`src/rtl/syn_i2s_rx.sv`:
```
// syn_i2s_rx: I2S receiver that assembles left/right words into PCM frames.
//   clk, rst_n      system clock, asynchronous active-low reset
//   adc_bclk/lrc/dat codec bit clock, word select (0=L, 1=R) and serial data
//   cfg_en, cfg_bps  receiver enable, sample width (0 = 16 bit, 1 = 32 bit)
//   pcm_data         {lchnnl, rchnnl}, each PCM_DATA_W wide
//   pcm_valid/ready  output handshake; ovrflw pulses when a frame is dropped
module syn_i2s_rx #(
    parameter int PCM_DATA_W = 32
) (
    input  logic                    clk,
    input  logic                    rst_n,
    input  logic                    adc_bclk,
    input  logic                    adc_lrc,
    input  logic                    adc_dat,
    input  logic                    cfg_en,
    input  logic                    cfg_bps,
    output logic [2*PCM_DATA_W-1:0] pcm_data,
    output logic                    pcm_valid,
    input  logic                    pcm_ready,
    output logic                    ovrflw
);
    typedef enum logic {BPS_16, BPS_32} bps_t;
    typedef enum logic [1:0] {IDLE, SYNC, LEFT, RIGHT} state_t;

    state_t                  state, state_nxt;
    bps_t                    bps_l;
    logic                    bclk_m, bclk_s, bclk_d;
    logic                    lrc_m, lrc_s, lrc_p;
    logic                    dat_m, dat_s;
    logic                    bclk_rise, lrc_fall, lrc_rise;
    logic                    start, store_l, done;
    logic [31:0]             sh, lword;
    logic [5:0]              cnt, n;
    logic [4:0]              idx;
    logic [2*PCM_DATA_W-1:0] frm;
    logic                    frm_v;

    function automatic logic [PCM_DATA_W-1:0] ext(input logic [31:0] w, input bps_t b);
        if (b == BPS_32)
            ext = PCM_DATA_W'(w);
        else
            ext = {{(PCM_DATA_W-16){w[15]}}, w[15:0]};
    endfunction

    always_ff @(posedge clk or negedge rst_n) begin
        if (!rst_n) begin
            {bclk_m, bclk_s, bclk_d} <= '0;
            {lrc_m, lrc_s, lrc_p}    <= '0;
            {dat_m, dat_s}           <= '0;
        end else begin
            {bclk_m, bclk_s, bclk_d} <= {adc_bclk, bclk_m, bclk_s};
            {lrc_m, lrc_s}           <= {adc_lrc, lrc_m};
            {dat_m, dat_s}           <= {adc_dat, dat_m};
            if (bclk_rise)
                lrc_p <= lrc_s;
        end
    end

    assign bclk_rise = bclk_s & ~bclk_d;
    assign lrc_fall  = bclk_rise & lrc_p & ~lrc_s;
    assign lrc_rise  = bclk_rise & ~lrc_p & lrc_s;

    always_ff @(posedge clk or negedge rst_n) begin
        if (!rst_n)
            state <= IDLE;
        else
            state <= state_nxt;
    end

    always_comb begin
        state_nxt = state;
        start     = 1'b0;
        store_l   = 1'b0;
        done      = 1'b0;
        if (!cfg_en)
            state_nxt = IDLE;
        else
            case (state)
                IDLE:  state_nxt = SYNC;
                SYNC:  if (lrc_fall) begin
                           state_nxt = LEFT;
                           start     = 1'b1;
                       end
                LEFT:  if (lrc_rise) begin
                           state_nxt = RIGHT;
                           store_l   = 1'b1;
                       end
                RIGHT: if (lrc_fall) begin
                           state_nxt = LEFT;
                           done      = 1'b1;
                       end
                default: state_nxt = IDLE;
            endcase
    end

    // Bits land MSB-first at position N-1-cnt, so a short word stays
    // MSB-aligned with zeroed LSBs and bits past N are simply not taken.
    assign n   = (bps_l == BPS_32) ? 6'd32 : 6'd16;
    assign idx = ((bps_l == BPS_32) ? 5'd31 : 5'd15) - cnt[4:0];

    always_ff @(posedge clk or negedge rst_n) begin
        if (!rst_n) begin
            sh    <= '0;
            cnt   <= '0;
            bps_l <= BPS_16;
            lword <= '0;
            frm   <= '0;
            frm_v <= 1'b0;
        end else begin
            frm_v <= done;
            if (start || done)
                bps_l <= bps_t'(cfg_bps);
            if (store_l)
                lword <= sh;
            if (done)
                frm <= {ext(lword, bps_l), ext(sh, bps_l)};
            // The bit sampled on an lrc transition belongs to the previous
            // word and is dropped; the new word starts from an empty register.
            if (start || store_l || done) begin
                sh  <= '0;
                cnt <= '0;
            end else if (bclk_rise && (state == LEFT || state == RIGHT) && cnt < n) begin
                sh[idx] <= dat_s;
                cnt     <= cnt + 6'd1;
            end
        end
    end

    always_ff @(posedge clk or negedge rst_n) begin
        if (!rst_n) begin
            pcm_data  <= '0;
            pcm_valid <= 1'b0;
            ovrflw    <= 1'b0;
        end else begin
            if (frm_v && (!pcm_valid || pcm_ready)) begin
                pcm_data  <= frm;
                pcm_valid <= 1'b1;
            end else if (pcm_valid && pcm_ready) begin
                pcm_valid <= 1'b0;
            end
            ovrflw <= frm_v && pcm_valid && !pcm_ready;
        end
    end
endmodule

```
`config.mk`:
```
export PLATFORM = asap7
export DESIGN_NAME = syn_i2s_rx
export DESIGN_NICKNAME = d
export VERILOG_FILES = /design/src/rtl/syn_i2s_rx.sv
export SDC_FILE = /design/constraint.sdc
export NUM_CORES = 1
export LEC_CHECK = 0
export BUFFER_PORTS_ARGS = -buffer_cell BUFx2_ASAP7_75t_R
export CORE_MARGIN = 1.2
export CORE_UTILIZATION = 35
export CORNER = TC
export DETAILED_ROUTE_END_ITERATION = 16
export PLACE_DENSITY = 0.62
export SETUP_SLACK_MARGIN = 20.0
export SLEW_MARGIN = 10
export SYNTH_ARGS = -nofsm -noshare
export SYNTH_HDL_FRONTEND = slang
export SYNTH_SLANG_ARGS = --single-unit
```
`constraint.sdc`:
```
# times in ps, capacitances in fF
create_clock -name clk -period 355 [get_ports clk]
set_input_delay 35.5 -clock clk [delete_from_list [all_inputs] [get_ports clk]]
set_output_delay 35.5 -clock clk [all_outputs]
set_load 1 [all_outputs]
```
==> Word-level counts from Yosys, hierarchy flattened <==
Index checks and enable logic that the tools add are counted.
{ "totals": {"regBits": 212, "latchBits": 0, "ram_bits": 0, "rom_bits": 0, "inputBits": 8, "out_inout_bits": 66, "wordCells": 80, "mem_count": 0} }
{ "op_classes": {"add_sub_neg": 2, "n_mul": 0, "div": 0, "n_lt_le_gt_ge": 3, "eq_ne": 5, "n_shift": 0, "n_mux": 25, "bitwise_logic": 8, "n_reduce_logical": 19} }
{ "op_table": {"columns": ["operator", "count"], "rows": [
  ["two-way mux 32 bit", 4],
  ["bitwise mux 32 bit", 1],
  ["two-way mux 6 bit", 3],
  ["two-way mux 1 bit", 11],
  ["logical AND 1 bit", 7],
  ["adder 6 x 1 -> 6 bit (second input constant)", 1],
  ["< comparator 5 x 6 -> 1 bit (second input constant)", 1],
  ["< comparator 6 bit", 1],
  ["two-way mux 2 bit", 3],
  ["one-hot mux 2 bit (3 select lines)", 1],
  ["AND 1 bit", 5],
  ["demux 1 bit (select 5 bit)", 1],
  ["greater-or-equal comparator 5 x 1 -> 1 bit (second input constant)", 1],
  ["logical OR 1 bit", 5],
  ["two-way mux 5 bit", 1],
  ["subtractor 5 bit", 1],
  ["== test 2 bit (second input constant)", 2],
  ["nonzero test 2 bit", 2],
  ["!= test 3 x 2 -> 1 bit (second input constant)", 1],
  ["!= test 3 bit (second input constant)", 1],
  ["inverter 1 bit", 3],
  ["== test 2 x 1 -> 1 bit (second input constant)", 1],
  ["zero test 1 bit", 2],
  ["zero test 2 bit", 1],
  ["2 further kinds", 2]
]} }

==> Depth between registers and ports, before layout <==
{ "depth": {"depth_word": 10, "mapped_depth": 7, "mapped_depth_nobuf": 4} }

==> Least setup slack after synthesis <==
Ideal clock, no wire load.
{ "synth_timing": {"kind": "register -> register", "start": "register lrc_p", "end": "register frm[54]", "setup_time_ps": 27.5, "arrival_time_ps": 248.2, "t_required_ps": 327.5, "path_slack_ps": 79.3, "stages_incl_launch_ff": 8, "path_buffers": 3, "synth_period_minus_slack_ps": 275.7, "cell_sequence": "DFFASRHQNx1 > OR2x2 > OR5x1 > BUFx6f > BUFx12f > BUFx12f > OR3x1 > OAI21x1"} }
{ "synth_between": {"elab_chain_len": 5} }
{ "synth_lines": {"columns": ["element", "line_no", "rtl"], "rows": [
  ["start: declaration", "28", "logic lrc_m, lrc_s, lrc_p;"],
  ["start signal: assignment", "55", "lrc_p <= lrc_s;"],
  ["AND 1 bit (2 in a row)", "60", "assign lrc_fall = bclk_rise & lrc_p & ~lrc_s;"],
  ["two-way mux 1 bit", "88", "RIGHT: if (lrc_fall) begin"],
  ["two-way mux 1 bit", "78", "case (state)"],
  ["two-way mux 1 bit", "75", "if (!cfg_en)"],
  ["end signal: assignment", "116", "frm <= {ext(lword, bps_l), ext(sh, bps_l)};"],
  ["end: declaration", "35", "logic [2*PCM_DATA_W-1:0] frm;"]
]} }
Every way passes these cells.
A chain may end at the register's enable or synchronous reset.

==> Worst setup path after layout <==
{ "layout_timing": {"start": "register lrc_p", "end": "register frm[33]"} }
The elaborated chain is that of the path after synthesis.

==> results.py <==
metrics = {
    "worst_setup_path": {
        "r2r_cells": 5,
        "startpoint": "lrc_p",
        "crit_fanout": 26,
        "endpoint_kind": "register",
        "r2r-end": "frm[33]",
        "r2r_slack_ps": 42,
        "r2r-start": "lrc_p",
        "worstSetupPathType": "reg -> reg",
        "worst_setup_path_start_kind": "register",
        "worst_ep_arrival_time_ps": 391,
        "crit_required_ps": 433,
    },
    "synthesis": {
        "async_reset_ff_share_pct": 100,
        "synth_cells": 883,
        "synthTopCellsByArea": "DFFASRHQNx1 56%, OA21x2 7.0%, AOI21x1 5.2%",
        "yosysWarnings": 1,
        "avgSynthCellArea_sq_um": 0.164,
        "synth_seq_area_share_pct": 55.6,
        "ys_types": 32,
        "yosysTopAreaCellShare_pct": 55.6,
        "yosysTopAreaCell": "DFFASRHQNx1",
        "ys_top_cells_by_count": "212 x DFFASRHQNx1, 115 x INVx1, 99 x OA21x2",
        "synth_ff_type": "DFFASRHQNx1",
        "yosysMostFrequentCell": "DFFASRHQNx1",
        "synthesis.area_sq_um": 145,
        "ys_ff_latch": 212,
    },
    "power_and_ir_drop": {
        "p_comb_share_pct": 13.1,
        "irDropWorstVdd_uv": 3480,
        "pwr_density_cell_mw_per_mm2": 8340,
        "total_power_w": 0.00141,
        "seq_power_share_pct": 43.9,
        "swShare_pct": 27.2,
        "p_sw_w": 0.000384,
        "power_frac_clock_pct": 43.0,
        "p_leak_nw": 122,
        "cellInternalPower_w": 0.00103,
    },
    "drt": {
        "drt-total-wl_um": 2640,
        "vias_per_cell": 6.56,
        "vias": 8843,
        "first_pass_iters": 4,
        "drtIter0Drc": 204,
        "drc_errors": 0,
        "wl_per_cell_um": 1.96,
        "ant_nets": 0,
    },
    "floorplanning": {
        "rows": 74,
        "fp.dieArea_sq_um": 516,
        "die_x_um": 22.7,
        "ioPinCount": 74,
        "start_util_pct": 35.7,
        "fp.coreArea_sq_um": 405,
        "die_h_um": 22.7,
    },
    "global_routing": {
        "grt_max_degree": 88,
        "use_m3_pct": 12.4,
        "grt-ovfl-total": 0,
        "use_m2_pct": 15.7,
        "top_usage_layer": "M2",
        "grt_usage_pct": 6.30,
        "use_m4_pct": 1.31,
        "grt_pass1_wl_um": 4320,
        "grt_pass1_vias": 8262,
    },
    "sta": {
        "setup_violations": 0,
        "rsz0062_at_grt": "false",
        "clock-skew-final_ps": 8.43,
        "layout_min_cycle_time_ps": 313,
        "max_freq_mhz": 3190,
        "finalMaxSlewViolations": 0,
        "finalSetupTns_ps": 0,
        "worst_pin_slew_ps": 282,
        "finalHoldViolations": 0,
        "slew_headroom_pct": 11.8,
        "min_period_over_period_pct": 88.2,
    },
    "clock_tree": {
        "cts_tree": "done",
        "numClockSinks": 212,
        "ctsHoldBuffers": 27,
        "clk_latency_ps": 99,
        "cts.clk_slew.worst_paths_ps": 15,
        "cts-buffers-inserted": 26,
        "cts_setup_buffers": 0,
        "htreeDepth": 1,
        "ctsRootBufferMaster": "BUFx4",
        "cts_buffer_depth": 3,
    },
    "finish": {
        "antenna_cells": 0,
        "num-nets-final": 1188,
        "synthToLayoutAreaGrowth_pct": 17.1,
        "drive_gt1_share_pct": 27.1,
    },
    "status": {
        "status": "complete, no violations",
    },
    "placed_design": {
        "dp_hpwl_um": 1800,
        "port_buffers": 73,
        "place_congestion": 0.531,
    },
    "worst_hold_path": {
        "hp-class": "in -> async",
    },
    "job": {
        "drv_cap": 0,
    },
}
==> metrics by stage <==
stage	instances	hold WS (ps)	util [%]	area, sq um	setup slack (ps)
global placement	1270	41.1	39.5	160	49.8
floorplan	1094	14.3	-	154	79.3
finish	1347	4.93	41.8	169	41.9
CTS	1344	0.448	41.8	169	45.0
detailed placement	1270	41.1	39.5	160	44.0
global route	1347	3.67	41.8	169	33.1
==> sequential cells by signal, summed over array words and instances, names as in the netlist, 2 cells and up <==
| name | flops |
|---|---|
| cnt | 6 |
| frm | 64 |
| lword | 32 |
| pcm_data | 64 |
| sh | 32 |
| state | 2 |
==> logic make-up after synthesis <==
| kind of cell | Yosys count | synth area share (%) |
|---|---|---|
| AOI/OAI and AO/OA | 271 | 23.1 |
| xor gates and xnor gates | 2 | 0.222 |
| buffers and inverters | 185 | 8.00 |
| DFF | 212 | 55.6 |
| other | 1 | 0.0303 |
| and+or+nand+nor | 212 | 13.1 |
==> per-layer routing <==
| metal | wire length, um | share of wire (%) |
|---|---|---|
| M7 | 0 | 0 |
| M6 | 0 | 0 |
| M5 | 74 | 2.8 |
| M4 | 211 | 8.0 |
| M3 | 1280 | 48 |
| M2 | 1080 | 41 |
==> layout make-up <==
cell class	count	area [sq um]
fill	1990	235
clock buffer	45	6.77
inverter	118	5.22
tie	212	9.27
clock inverter	2	0.423
multi-input combinational	485	52.6
sequential	212	80.4
tap	148	4.32
timing repair buffer	125	10.3
==> critical path, stage by stage, from the launching register on <==
cell	delay, ps
DFFASRHQNx1	72
OR2x2	33
OR5x1	73
BUFx3	47
OA21x2	41
AOI21x1	13
==> how the worst max path moves through the flow <==
stage	end	slack, ps
2_1_floorplan	frm[54]	79
3_3_place_gp	frm[32]	50
5_1_grt	sh[28]	33
6_report	frm[33]	42
4_1_cts	sh[28]	45
3_5_place_dp	frm[42]	44
==> power groups by stage <==
stage	clock network (W)	registers (W)	logic [W]
2_1_floorplan	0	0.000627	0.000137
3_3_place_gp	0	0.000632	0.000179
3_5_place_dp	0	0.000632	0.000180
4_1_cts	0.000614	0.000620	0.000187
5_1_grt	0.000638	0.000622	0.000199
6_report	0.000606	0.000619	0.000185
==> cell usage in the layout, fill, tap and decap left out, types with 2 or more instances in the layout <==
cell type / synthesis / final
NAND2x2: 2 / 2
BUFx8: 0 / 33
TIEHIx1: 1 / 212
OA21x2: 99 / 99
NAND2x1: 76 / 76
AND4x1: 6 / 6
OR5x1: 2 / 2
AOI21x1: 64 / 64
BUFx2: 49 / 110
BUFx10: 0 / 3
BUFx3: 5 / 12
AO31x2: 3 / 3
OR3x1: 36 / 36
AO21x1: 35 / 35
OAI21x1: 35 / 35
INVx1: 115 / 115
OA211x2: 2 / 2
NOR2x1: 2 / 2
DFFASRHQNx1: 212 / 212
OA221x2: 32 / 32
BUFx4: 0 / 3
BUFx6f: 8 / 9
INVx2: 2 / 2
AND3x1: 76 / 76
OR4x1: 3 / 3
INVx3: 1 / 2
AND2x2: 6 / 6
No activity file was read; power rests on OpenSTA's default activity.
